$ cat src/rtl/psram_pkg.sv
// Shared definitions for the PSRAM burst arbiter: FSM encoding, direction codes and
// default geometry.
package psram_pkg;

  typedef enum logic [2:0] {
    StIdle  = 3'd0,
    StIssue = 3'd1,
    StWrite = 3'd2,
    StRead  = 3'd3,
    StDone  = 3'd4
  } psram_state_e;

  localparam logic WR = 1'b1;
  localparam logic RD = 1'b0;

  localparam int unsigned BitWidthDefault = 16;
  localparam int unsigned BurstLenDefault = 32;

endpackage

$ cat src/rtl/psram_rr_pick.sv
// Combinational round-robin picker: the first requester at or after ptr (wrapping) wins.
module psram_rr_pick #(
  parameter int unsigned NumReq = 2,
  parameter int unsigned PtrW   = 1
) (
  input  logic [NumReq-1:0] req,
  input  logic [PtrW-1:0]   ptr,
  output logic [NumReq-1:0] gnt
);

  logic        found;
  int unsigned idx;

  always_comb begin
    gnt   = '0;
    found = 1'b0;
    idx   = 0;
    for (int unsigned off = 0; off < NumReq; off++) begin
      idx = (32'(ptr) + off) % NumReq;
      if (!found && req[idx]) begin
        gnt[idx] = 1'b1;
        found    = 1'b1;
      end
    end
  end

endmodule

$ cat src/rtl/psram_arbiter.sv
// Round-robin arbiter that hands whole bursts of the PSRAM controller to one of
// NUM_REQ requesters at a time.
module psram_arbiter
  import psram_pkg::*;
#(
  parameter int unsigned BIT_WIDTH = BitWidthDefault,
  parameter int unsigned BURST_LEN = BurstLenDefault,
  parameter int unsigned NUM_REQ   = 2
) (
  input  logic                           ram_clk,
  input  logic                           ram_rst,
  input  logic [NUM_REQ-1:0]             req_valid,
  input  logic [NUM_REQ-1:0]             req_rw,
  input  logic [NUM_REQ*32-1:0]          req_addr,
  input  logic [NUM_REQ*2*BIT_WIDTH-1:0] req_wdata,
  output logic [NUM_REQ-1:0]             req_grant,
  output logic [NUM_REQ-1:0]             req_wr_ack,
  output logic [NUM_REQ-1:0]             req_rd_valid,
  output logic [2*BIT_WIDTH-1:0]         rd_data,
  output logic [NUM_REQ-1:0]             req_done,
  input  logic                           ctrl_idle,
  input  logic                           ram_wr_valid,
  input  logic                           ram_rd_valid,
  input  logic [2*BIT_WIDTH-1:0]         ram_data_out,
  output logic [31:0]                    addr_in,
  output logic                           rw_ctrl,
  output logic                           ram_en,
  output logic [2*BIT_WIDTH-1:0]         ram_data_in
);

  localparam int unsigned DataW = 2 * BIT_WIDTH;
  localparam int unsigned Beats = BURST_LEN / 2;
  localparam int unsigned CntW  = $clog2(Beats) + 1;
  localparam int unsigned PtrW  = $clog2(NUM_REQ);

  psram_state_e        state_q, state_d;
  logic [PtrW-1:0]     rr_ptr_q, owner_q, pick_idx;
  logic [CntW-1:0]     beat_q;
  logic [NUM_REQ-1:0]  grant_q, rd_valid_q, pick_gnt;
  logic [31:0]         addr_q;
  logic                rw_q;
  logic [DataW-1:0]    rd_data_q;
  logic                beat_step, last_beat;

  psram_rr_pick #(
    .NumReq (NUM_REQ),
    .PtrW   (PtrW)
  ) u_pick (
    .req (req_valid),
    .ptr (rr_ptr_q),
    .gnt (pick_gnt)
  );

  always_comb begin
    pick_idx = '0;
    for (int unsigned i = 0; i < NUM_REQ; i++) begin
      if (pick_gnt[i]) pick_idx = PtrW'(i);
    end
  end

  // Beats presented outside the matching data state are ignored.
  assign beat_step = (state_q == StWrite && ram_wr_valid) || (state_q == StRead && ram_rd_valid);
  assign last_beat = (beat_q == CntW'(Beats - 1));

  always_ff @(posedge ram_clk or negedge ram_rst) begin
    if (!ram_rst) state_q <= StIdle;
    else          state_q <= state_d;
  end

  always_comb begin
    state_d = state_q;
    case (state_q)
      StIdle:  if (|req_valid) state_d = StIssue;
      StIssue: if (ctrl_idle) state_d = (rw_q == RD) ? StRead : StWrite;
      StWrite,
      StRead:  if (beat_step && last_beat) state_d = StDone;
      StDone:  state_d = StIdle;
      default: state_d = StIdle;
    endcase
  end

  always_ff @(posedge ram_clk or negedge ram_rst) begin
    if (!ram_rst) begin
      rr_ptr_q   <= '0;
      owner_q    <= '0;
      beat_q     <= '0;
      grant_q    <= '0;
      addr_q     <= '0;
      rw_q       <= WR;
      rd_data_q  <= '0;
      rd_valid_q <= '0;
    end else begin
      rd_valid_q <= '0;
      if (beat_step) beat_q <= last_beat ? '0 : beat_q + 1'b1;
      case (state_q)
        StIdle: begin
          if (|req_valid) begin
            grant_q <= pick_gnt;
            owner_q <= pick_idx;
            addr_q  <= req_addr[32*pick_idx +: 32];
            rw_q    <= req_rw[pick_idx];
          end
        end
        StWrite: if (beat_step && last_beat) grant_q <= '0;
        StRead: begin
          if (beat_step) begin
            rd_data_q  <= ram_data_out;
            rd_valid_q <= grant_q;
            if (last_beat) grant_q <= '0;
          end
        end
        StDone: rr_ptr_q <= (owner_q == PtrW'(NUM_REQ - 1)) ? '0 : owner_q + 1'b1;
        StIssue: ;
        default: begin
          beat_q  <= '0;
          grant_q <= '0;
        end
      endcase
    end
  end

  always_comb begin
    ram_en      = 1'b0;
    req_wr_ack  = '0;
    req_done    = '0;
    ram_data_in = '0;
    case (state_q)
      StIssue: ram_en = ctrl_idle;
      StWrite: begin
        ram_data_in = req_wdata[DataW*owner_q +: DataW];
        if (ram_wr_valid) req_wr_ack = grant_q;
      end
      StDone:  req_done[owner_q] = 1'b1;
      default: ;
    endcase
  end

  assign req_grant    = grant_q;
  assign req_rd_valid = rd_valid_q;
  assign rd_data      = rd_data_q;
  assign addr_in      = addr_q;
  assign rw_ctrl      = rw_q;

endmodule

$ cat config.mk
export PLATFORM = ihp-sg13g2
export DESIGN_NAME = psram_arbiter
export DESIGN_NICKNAME = d
export VERILOG_FILES = /design/src/rtl/psram_pkg.sv /design/src/rtl/psram_rr_pick.sv /design/src/rtl/psram_arbiter.sv
export SDC_FILE = /design/constraint.sdc
export NUM_CORES = 1
export LEC_CHECK = 0
export BUFFER_PORTS_ARGS = -buffer_cell sg13g2_buf_2
export CAP_MARGIN = 20
export CORE_MARGIN = 20
export CORE_UTILIZATION = 45
export CTS_CLUSTER_SIZE = 6
export DETAILED_ROUTE_END_ITERATION = 10
export PLACE_DENSITY = 0.83
export REMOVE_ABC_BUFFERS = 1
export SKIP_LAST_GASP = 1
export SYNTH_ARGS = -nofsm -noshare
export SYNTH_HDL_FRONTEND = slang
export SYNTH_SLANG_ARGS = --single-unit
$ cat constraint.sdc
create_clock -name ram_clk -period 1.5 [get_ports ram_clk]
set_clock_uncertainty 0.1 [all_clocks]
set_input_delay 0.3 -clock ram_clk [delete_from_list [all_inputs] [get_ports ram_clk]]
set_output_delay 0.3 -clock ram_clk [all_outputs]
set_load 0.02 [all_outputs]
==> reports/metrics.cfg, run 1 <==
[run_status]
status=finished, violations left
violations=max-fanout violations, negative setup slack

[finish]
drive_above_1_share_pct=53.6
num-fill-cells=693
syn_to_final_growth_pct=52.0
num_antenna_cells=0
layout.nets=858
multiInputGateArea_um2=3300
regArea_um2=3870

[routing]
via_per_inst=5.55
drc_errors=0
firstDrtPassIters=4
wl_um=21800
drt_iter0_markers=121
wl_per_cell_um=31.7
antenna_left=0
via_count=3817

[power]
clockPowerShare_pct=12.4
intPower_mw=7.54
peakVddDrop_mv=14.1
switchingPower_mw=3.16
power_mw=10.7
pwr-share-comb_pct=45.1
leakagePower_nw=408
power.share.sequential_pct=42.5
switching_share_pct=29.5
powerDensity_nw_per_um2=955

[sta]
slew_headroom_pct=90.3
period_minus_slack_ns=1.53
clock.fmax_mhz=654
drv_fanout=1
rsz0062_at_grt=yes
fin_crit_sh_pct=102
finalHoldViolCount=0
setup_ws_ns=-0.0283
setup_viol=16
tightest_slew_ns=0.244
drv_slew=0
holdWs_ns=0.0533

[setup_path]
critPathMaxFanout=6
crit_slowest_cell=dfrbpq_1
r2r-end=rd_data[27]$_DFFE_PN0P_
cp-start-kind=register
worstPathRequired_ns=1.10
critPathTopFamily=simple AND/OR/NAND/NOR gates
r2r-start=state_q[1]$_DFFE_PN0P_
max_stage_delay_ns=0.18
path_buf_inv=3
crit_start=state_q[1]$_DFFE_PN0P_
path_class=register to primary output
end_kind=primary output
cp_common_cell=buf_8
r2r_cells=8
cp_data_arrival_time_ns=1.13
path_cells=nor2b_2 > nand2b_2 > buf_8 > buf_8 > nor2_2 > buf_8
r2r_setup_slack_ns=0.04

[die]
initial_utilization_pct=46.3
dieWidth_um=168
io_pins=275
die_h_um=168
dieArea_um2=28200
tap_cells=0
core_area_um2=15900
rows=33

[clock_network]
cts_num_sinks=79
cts_tree=built
cts_root_buf=buf_4
htreeDepth=4
clk_latency_ns=0.33
cts.path.max_buffers=2
cts_made_buffers=17
clkTransAtPathRegs_ns=0.03

[synth]
synth_seq_cells=79
yosys.cell_types.count=29
syn_inst=362
synth.avg_cell_area_um2=20.4
netlist_area_um2=7380
yosysWarnings=1
yosysSeqAreaShare_pct=52.5

[place]
dp.final_hpwl_um=17800
gp_congestion=0.608
io_buffers=274

[global_route]
antenna_found_initial=0
grt_max_degree=17
grt_pass1_wl_um=30200
grt_use_total_pct=9.84
grt_pass1_vias=3915
grt_overflow=0

[hold_path]
hold_path_end=rd_data[5]$_DFFE_PN0P_
hp-start=ram_data_out[5]
hold_depth=2
hp-class=input pin to register

[flow_run]
drv_cap=0

-- sequential cells by signal, summed over array words and instances (netlist names) --
register and count:
req_rd_valid 2, addr_in 32, beat_q 5, rr_ptr_q 1, state_q 3, rd_data 32, req_grant 2, rw_ctrl 1
owner_q 1
-- final cells by class --
cell class              count  area share [%]
flip-flops and latches     79            34.5
repair buffers            334            32.3
multi-input cells         252            29.4
clock buffers              17            3.50
inverters                   5           0.243
clock inverters             1          0.0485
-- power groups by stage --
stage | sequential [mW] | clock [mW] | combinational, mW
floorplan | 5.06 | 0 | 1.49
global placement | 4.54 | 0 | 3.55
detailed placement | 4.57 | 0 | 3.65
CTS | 4.56 | 1.34 | 3.73
global route | 4.64 | 1.43 | 5.09
finish | 4.55 | 1.33 | 4.83
-- logic make-up after synthesis --
family,synth area share (%)
flops,52.5
simple gates,12.4
xor+xnor,0.197
compound gates,5.90
buf+inv,4.85
mux,24.1
-- through the flow --
stage / std cells / cell area, µm² / setup WS (ns) / TNS, ns / util [%]
after global routing: 688 / 11200 / -0.110 / -2.95 / 70.4
after global placement: 662 / 9950 / 0.142 / 0 / 62.5
after detailed placement: 662 / 9950 / 0.102 / 0 / 62.5
final: 688 / 11200 / -0.0283 / -0.147 / 70.4
after CTS: 684 / 10400 / -0.0128 / -0.0732 / 65.4
after floorplan: 336 / 7050 / -0.133 / -8.11 / -
-- placed cells by master, fill, tap and decap left out --
master    instances
nand4_1           1
mux2_1           97
dfrbpq_1         78
and3_1            4
nor2b_1          28
or4_1             1
nor2b_2           6
nand2b_1          1
buf_8            54
nand3b_1          1
buf_16            2
or2_2             1
mux2_2            1
nand2_1           7
a22oi_1           3
and2_1            4
buf_2           263
or2_1             1
inv_1             6
nor3_2            1
nor2_2           33
a21oi_1          35
buf_4             4
nand3_1           7
xor2_1            1
nand2_2           1
dfrbpq_2          1
a21oi_2           1
a21o_1            1
nor2_1            6
nand2b_2          1
nor3_1            2
buf_1            28
o21ai_1           7
-- what timing repair did --
action / 4_1_cts / 5_1_grt
hold buffers: 0 / 0
cloned: 0 / 0
setup buffers: 4 / 4
pin swaps: 0 / 27
endpoints found under the setup margin: 33 / 35
gates resized for setup: 15 / 92
-- worst max path at each step --
stage,end,slack (ns),cells past startpoint
3_3_place_gp,addr_in[9]$_DFFE_PN0P_,0.14,6
6_report,ram_data_in[20],-0.03,6
2_1_floorplan,addr_in[0]$_DFFE_PN0P_,-0.13,3
4_1_cts,ram_data_in[4],-0.01,6
3_5_place_dp,addr_in[26]$_DFFE_PN0P_,0.10,6
5_1_grt,ram_data_in[12],-0.11,6
-- synth_stat cells --
master | count | area [µm²]
a21o_1 | 1 | 12.7
a21oi_1 | 36 | 327
a22oi_1 | 3 | 32.5
and2_1 | 4 | 36.3
and3_1 | 4 | 50.8
buf_1 | 12 | 87.1
buf_2 | 1 | 9.07
buf_4 | 8 | 116
buf_8 | 5 | 118
dfrbpq_1 | 79 | 3870
inv_1 | 5 | 27.2
mux2_1 | 97 | 1760
mux2_2 | 1 | 20.0
nand2_1 | 8 | 58.1
nand2b_1 | 2 | 18.1
nand3_1 | 7 | 63.5
nand3b_1 | 1 | 12.7
nand4_1 | 1 | 10.9
nor2_1 | 38 | 276
nor2_2 | 1 | 10.9
nor2b_1 | 33 | 299
nor2b_2 | 1 | 12.7
nor3_1 | 2 | 18.1
nor3_2 | 1 | 16.3
o21ai_1 | 7 | 63.5
or2_1 | 1 | 9.07
or2_2 | 1 | 10.9
or4_1 | 1 | 14.5
xor2_1 | 1 | 14.5
-- per-layer routing --
metal / wire [µm] / GRT usage (%) / up-vias
Metal2: 13000 / 26.9 / 1745
Metal4: 722 / 0.129 / 0
Metal3: 8070 / 13.9 / 110
Metal1: - / - / 1962
Metal5: 0 / 0 / -
Power figures use the tool's default switching activity.
==> inputs of run 2 (changes only) <==
--- a/config.mk
+++ b/config.mk
@@ -9,8 +9,8 @@
 export CAP_MARGIN = 20
 export CORE_MARGIN = 20
-export CORE_UTILIZATION = 45
+export CORE_UTILIZATION = 49
 export CTS_CLUSTER_SIZE = 6
 export DETAILED_ROUTE_END_ITERATION = 10
-export PLACE_DENSITY = 0.83
+export PLACE_DENSITY = 0.89
 export REMOVE_ABC_BUFFERS = 1
 export SKIP_LAST_GASP = 1
==> constraint.sdc (replaced) <==
create_clock -name ram_clk -period 1.9 [get_ports ram_clk]
set_clock_uncertainty 0.1 [all_clocks]
set_input_delay 0.285 -clock ram_clk [delete_from_list [all_inputs] [get_ports ram_clk]]
set_output_delay 0.285 -clock ram_clk [all_outputs]
set_load 0.02 [all_outputs]
==> run 2 against run 1 <==
The run ends with max-fanout violations unresolved. Critical path type unchanged. Core utilization rose by 1.6 points. Wire length down 5.2%. First-iteration DRC count shrank 7.4%. Final area is 7.9% lower. Highest routed layer unchanged. Sequential cell count did not move. Global-route usage up 0.52 points. Critical endpoint is now ram_data_in[23].
==> reports/metrics.cfg, run 2 (same netlist as run 1, synthesis figures left out) <==
[clock_network]
cts_num_sinks=79  ; unchanged
cts_made_buffers=17  ; unchanged
clk_latency_ns=0.33  ; about the same
cts.path.max_buffers=2  ; unchanged
ctsHoldBuffers=0  ; unchanged
cts_tree=built
cts_root_buf=buf_4
htreeDepth=4  ; unchanged
clkTransAtPathRegs_ns=0.03  ; about the same

[routing]
wl_um=20700  ; -5.2%
antenna_left=0  ; unchanged
drt_iter0_markers=112  ; -7.4%
wl_per_cell_um=30.5  ; -3.8%
drc_errors=0  ; unchanged
via_count=3730  ; -2.3%
via_per_inst=5.50  ; -0.84%
firstDrtPassIters=4  ; unchanged

[die]
tap_cells=0  ; unchanged
io_pins=275  ; unchanged
initial_utilization_pct=51.4  ; +5.1 points
die_h_um=163  ; -3.2%
dieWidth_um=163  ; -3.2%
rows=31  ; -6.1%
dieArea_um2=26500  ; -6.3%
core_area_um2=14300  ; -9.9%

[setup_path]
worstPathRequired_ns=1.51  ; +0.41 ns
r2r-end=rd_data[7]$_DFFE_PN0P_
critPathMaxFanout=8  ; +2
cp-start-kind=register
r2r-start=state_q[1]$_DFFE_PN0P_
cp_data_arrival_time_ns=1.36  ; +0.23 ns
path_class=register to primary output
end_kind=primary output
r2r_setup_slack_ns=0.39  ; +0.35 ns
r2r_cells=5  ; -3

[global_route]
grt_pass1_wl_um=29900  ; -0.91%
grt_pass1_vias=3900  ; -0.38%
top_usage_layer=Metal2
metal4_usage_pct=0.104  ; -0.025 points
grt_max_degree=17  ; unchanged
gr-usage-metal3_pct=14.8  ; +0.85 points
use_metal2_pct=28.2  ; +1.3 points
antenna_found_initial=0  ; unchanged
grt_overflow=0  ; unchanged
grt_use_total_pct=10.4  ; +0.52 points

[sta]
setup_ws_ns=0.158  ; +0.186 ns
drv_slew=0  ; unchanged
tightest_slew_ns=0.248  ; +0.00387 ns
setup_viol=0  ; -16
clock.fmax_mhz=574
fin_crit_sh_pct=91.7
drv_fanout=1  ; unchanged
slew_headroom_pct=90.1  ; -0.15 points
tns_ns=0  ; +0.147 ns
holdWs_ns=0.0471  ; -0.00615 ns
finalHoldViolCount=0  ; unchanged
rsz0062_at_grt=no
period_minus_slack_ns=1.74

[power]
leakagePower_nw=339  ; -17%
peakVddDrop_mv=9.19  ; -35%
powerDensity_nw_per_um2=726  ; -24%

[place]
dp.final_hpwl_um=18000  ; +1.0%
gp_congestion=0.615  ; +1.1%
io_buffers=274  ; unchanged
dp_slack_ns=0.351  ; +0.248 ns

[flow_run]
drv_cap=0  ; unchanged

[hold_path]
hold_depth=2  ; unchanged
hp-class=input pin to register
hp-start=ram_data_out[21]
hold_path_end=rd_data[21]$_DFFE_PN0P_

[finish]
layout_commonest_cell=buf_2
final_cell_mix=276 x buf_2, 97 x mux2_1, 79 x dfrbpq_1
drive_above_1_share_pct=44.2  ; -9.4 points
layout.nets=848  ; -1.2%
num_antenna_cells=0  ; unchanged
syn_to_final_growth_pct=40.0
num-fill-cells=631  ; -8.9%

[run_status]
violations=max-fanout violations
status=finished, violations left

-- run 2: worst max path at each step --
| stage | start | cells past startpoint | end |
|---|---|---|---|
| final | state_q[1]$_DFFE_PN0P_ | 6 | ram_data_in[23] |
| after global routing | state_q[1]$_DFFE_PN0P_ | 6 | ram_data_in[19] |
| after CTS | state_q[1]$_DFFE_PN0P_ | 6 | ram_data_in[19] |
| after detailed placement | state_q[1]$_DFFE_PN0P_ | 6 | ram_data_in[19] |
| after global placement | state_q[1]$_DFFE_PN0P_ | 6 | ram_data_in[5] |
| after floorplan | state_q[2]$_DFFE_PN0P_ | 3 | addr_in[0]$_DFFE_PN0P_ |
-- run 2: critical path, stage by stage, from the launching register on --
cell and delay [ns]:
dfrbpq_1 0.25, nor2b_2 0.15, nand2b_1 0.12, buf_2 0.15, buf_1 0.15, nor2_1 0.09
buf_2 0.12
-- run 2: final cells by class --
type	count	area [µm²]	area share [%]
Clock buffer	17	392	3.79
Clock inverter	1	5.44	0.0527
Inverter	5	27.2	0.264
Multi-Input combinational cell	252	3150	30.5
Sequential cell	79	3870	37.5
Timing Repair Buffer	324	2880	27.9
-- run 2: what timing repair did --
action,CTS,global route
setup buffers,1,0
endpoints found under the setup margin,1,2
resized for setup,0,1
-- run 2: stage by stage --
stage	cell area, µm²	util [%]	total power [mW]	instances
6_report	10300	72.0	7.50	678
5_1_grt	10300	72.0	7.84	678
4_1_cts	10300	72.0	7.54	678
3_5_place_dp	9920	69.2	6.48	659
3_3_place_gp	9920	69.2	6.36	659
2_1_floorplan	7050	-	5.17	336
-- run 2: per-layer routing --
| layer | vias up | wire (µm) |
|---|---|---|
| Metal5 | - | 0 |
| Metal4 | 0 | 426 |
| Metal2 | 1696 | 12100 |
| Metal3 | 78 | 8090 |
| Metal1 | 1956 | - |
-- run 2: power breakdown --
group / switching (mW) / internal, mW
sequential: 0.295 / 3.30
combinational: 1.57 / 1.29
clock: 0.409 / 0.635
total: 2.27 / 5.23
==> inputs of run 3 (changes only) <==
==> constraint.sdc (replaced) <==
create_clock -name ram_clk -period 1.9 [get_ports ram_clk]
set_clock_uncertainty 0.1 [all_clocks]
set_input_delay 0.095 -clock ram_clk [delete_from_list [all_inputs] [get_ports ram_clk]]
set_output_delay 0.095 -clock ram_clk [all_outputs]
set_load 0.02 [all_outputs]
==> run 3 against run 2 <==
Sequential power up 2%. Die area is the same. Critical endpoint is now addr_in[22]$_DFFE_PN0P_. Power is 4.6% higher. Core utilization rose by 11 points. Wire length increased by 31%. The flow still finishes with violations (max-fanout violations). Final area is 16% higher. Fmax decreased by 2.3%. Clock power rose by 6%. Register-to-register slack got worse by 0.27 ns. Cell count grew 14%.
==> reports/metrics.cfg, run 3 (same netlist as run 1, synthesis figures left out) <==
[sta]
finalHoldViolCount=0  ; unchanged
period_minus_slack_ns=1.78  ; +0.0413 ns
drv_fanout=1  ; unchanged
setup_viol=0  ; unchanged
drv_slew=0  ; unchanged
tns_ns=0  ; unchanged
slew_headroom_pct=89.4  ; -0.69 points
tightest_slew_ns=0.265  ; +0.0172 ns
fin_crit_sh_pct=93.9  ; +2.2 points
clock.fmax_mhz=561  ; -2.3%
rsz0062_at_grt=no

[die]
io_pins=275  ; unchanged
initial_utilization_pct=51.4  ; unchanged
core_area_um2=14300  ; unchanged
dieWidth_um=163  ; unchanged
die_h_um=163  ; unchanged
dieArea_um2=26500  ; unchanged
rows=31  ; unchanged
tap_cells=0  ; unchanged

[finish]
layout.nets=946  ; +12%
drive_above_1_share_pct=38.8  ; -5.5 points
final_cell_mix=279 x buf_2, 102 x dlygate4sd3_1, 97 x mux2_1
layout_commonest_cell=buf_2
syn_to_final_growth_pct=61.8
num-fill-cells=461  ; -27%
num_antenna_cells=0  ; unchanged
final_util_pct=83.2  ; +11 points

[routing]
firstDrtPassIters=4  ; unchanged
via_count=4602  ; +23%
wl_per_cell_um=34.8  ; +14%
via_per_inst=5.93  ; +7.8%
drt_iter0_markers=305  ; +170%
wl_um=27000  ; +31%
antenna_left=0  ; unchanged
drc_errors=0  ; unchanged

[power]
powerDensity_nw_per_um2=657  ; -9.5%
peakVddDrop_mv=16.7  ; +82%
leakagePower_nw=287  ; -16%
power_mw=7.85  ; +4.6%

[setup_path]
r2r-start=rr_ptr_q$_DFFE_PN0P_
crit_start=rr_ptr_q$_DFFE_PN0P_
r2r_cells=7  ; +2
path_class=register to register
worstPathRequired_ns=2.01  ; +0.50 ns
cp_data_arrival_time_ns=1.89  ; +0.53 ns
cp-start-kind=register
end_kind=register
critPathMaxFanout=8  ; unchanged

[place]
dp.final_hpwl_um=18000  ; +0.10%
gp_congestion=0.612  ; -0.41%
io_buffers=274  ; unchanged

[flow_run]
drv_cap=0  ; unchanged

[global_route]
grt_pass1_wl_um=38300  ; +28%
grt_use_total_pct=13.6  ; +3.2 points
antenna_found_initial=0  ; unchanged
grt_overflow=0  ; unchanged
grt_pass1_vias=4446  ; +14%
grt_max_degree=17  ; unchanged

[clock_network]
cts_num_sinks=79  ; unchanged
htreeDepth=4  ; unchanged
cts_made_buffers=17  ; unchanged
clkTransAtPathRegs_ns=0.03  ; about the same
clk_latency_ns=0.33  ; about the same
cts_root_buf=buf_4
cts_tree=built
cts.path.max_buffers=2  ; unchanged
ctsResizeCount=0  ; unchanged
cts_setup_buffers=0  ; -1

[run_status]
status=finished, violations left
violations=max-fanout violations

[hold_path]
hold_depth=4  ; +2
hp-start=ram_rd_valid
hp-class=input pin to register

==> run 3: cell count changes in the layout (fill, tap and decap cells not counted) <==
cell,change
dlygate4sd3_1,+102
buf_1,-5
buf_8,-2
buf_2,+3
==> run 3: through the flow <==
step / instance area, µm² / hold WS, ns / cells / setup WS, ns
final: 11900 / 0.0658 / 776 / 0.117
after global routing: 11900 / 0.0429 / 776 / 0.0278
after CTS: 11900 / 0.0301 / 776 / 0.176
after detailed placement: 9870 / 0.182 / 656 / 0.389
after global placement: 9870 / 0.163 / 656 / 0.467
after floorplan: 7050 / 0.0920 / 336 / 0.267
==> run 3: repair_timing <==
| item | 4_1_cts | 5_1_grt |
|---|---|---|
| hold buffers | 102 | 0 |
| endpoints found under the setup margin | 0 | 0 |
| endpoints found under the hold margin | 70 | 0 |
==> run 3: final cells by class <==
class                      count  area [µm²]  share of cell area (%)
timing repair buffer         422        4490                    37.7
sequential                    79        3870                    32.4
multi-input combinational    252        3150                    26.4
clock buffer                  17         392                    3.28
inverter                       5        27.2                   0.228
clock inverter                 1        5.44                  0.0456
==> run 3: final timing paths <==
path                                            to  slack, ns
max in group asynchronous  rd_data[20]$_DFFE_PN0P_       0.85
max                        addr_in[22]$_DFFE_PN0P_       0.12
min reg2reg                  beat_q[4]$_DFFE_PN0P_       0.19
min                          beat_q[1]$_DFFE_PN0P_       0.07
max reg2reg                addr_in[22]$_DFFE_PN0P_       0.12
min in group asynchronous  rd_data[14]$_DFFE_PN0P_       0.29
==> run 3: layer usage <==
layer / vias to the layer above / wire [µm] / global-route usage, %
Metal3: 250 / 9420 / 16.5
Metal1: 2146 / - / -
Metal5: - / 25 / 0
Metal4: 4 / 1710 / 0.225
Metal2: 2202 / 15800 / 40.5
==> run 3: power breakdown <==
group	switching [mW]	internal [mW]
combinational	1.68	1.42
clock	0.464	0.636
sequential	0.352	3.30
total	2.49	5.35
==> run 3: worst max-delay path: stages, from the launching register on <==
cell	delay [ns]
dfrbpq_1	0.19
nand2b_1	0.08
and2_1	0.26
buf_2	0.17
buf_2	0.16
mux2_1	0.20
dlygate4sd3_1	0.38
mux2_1	0.12
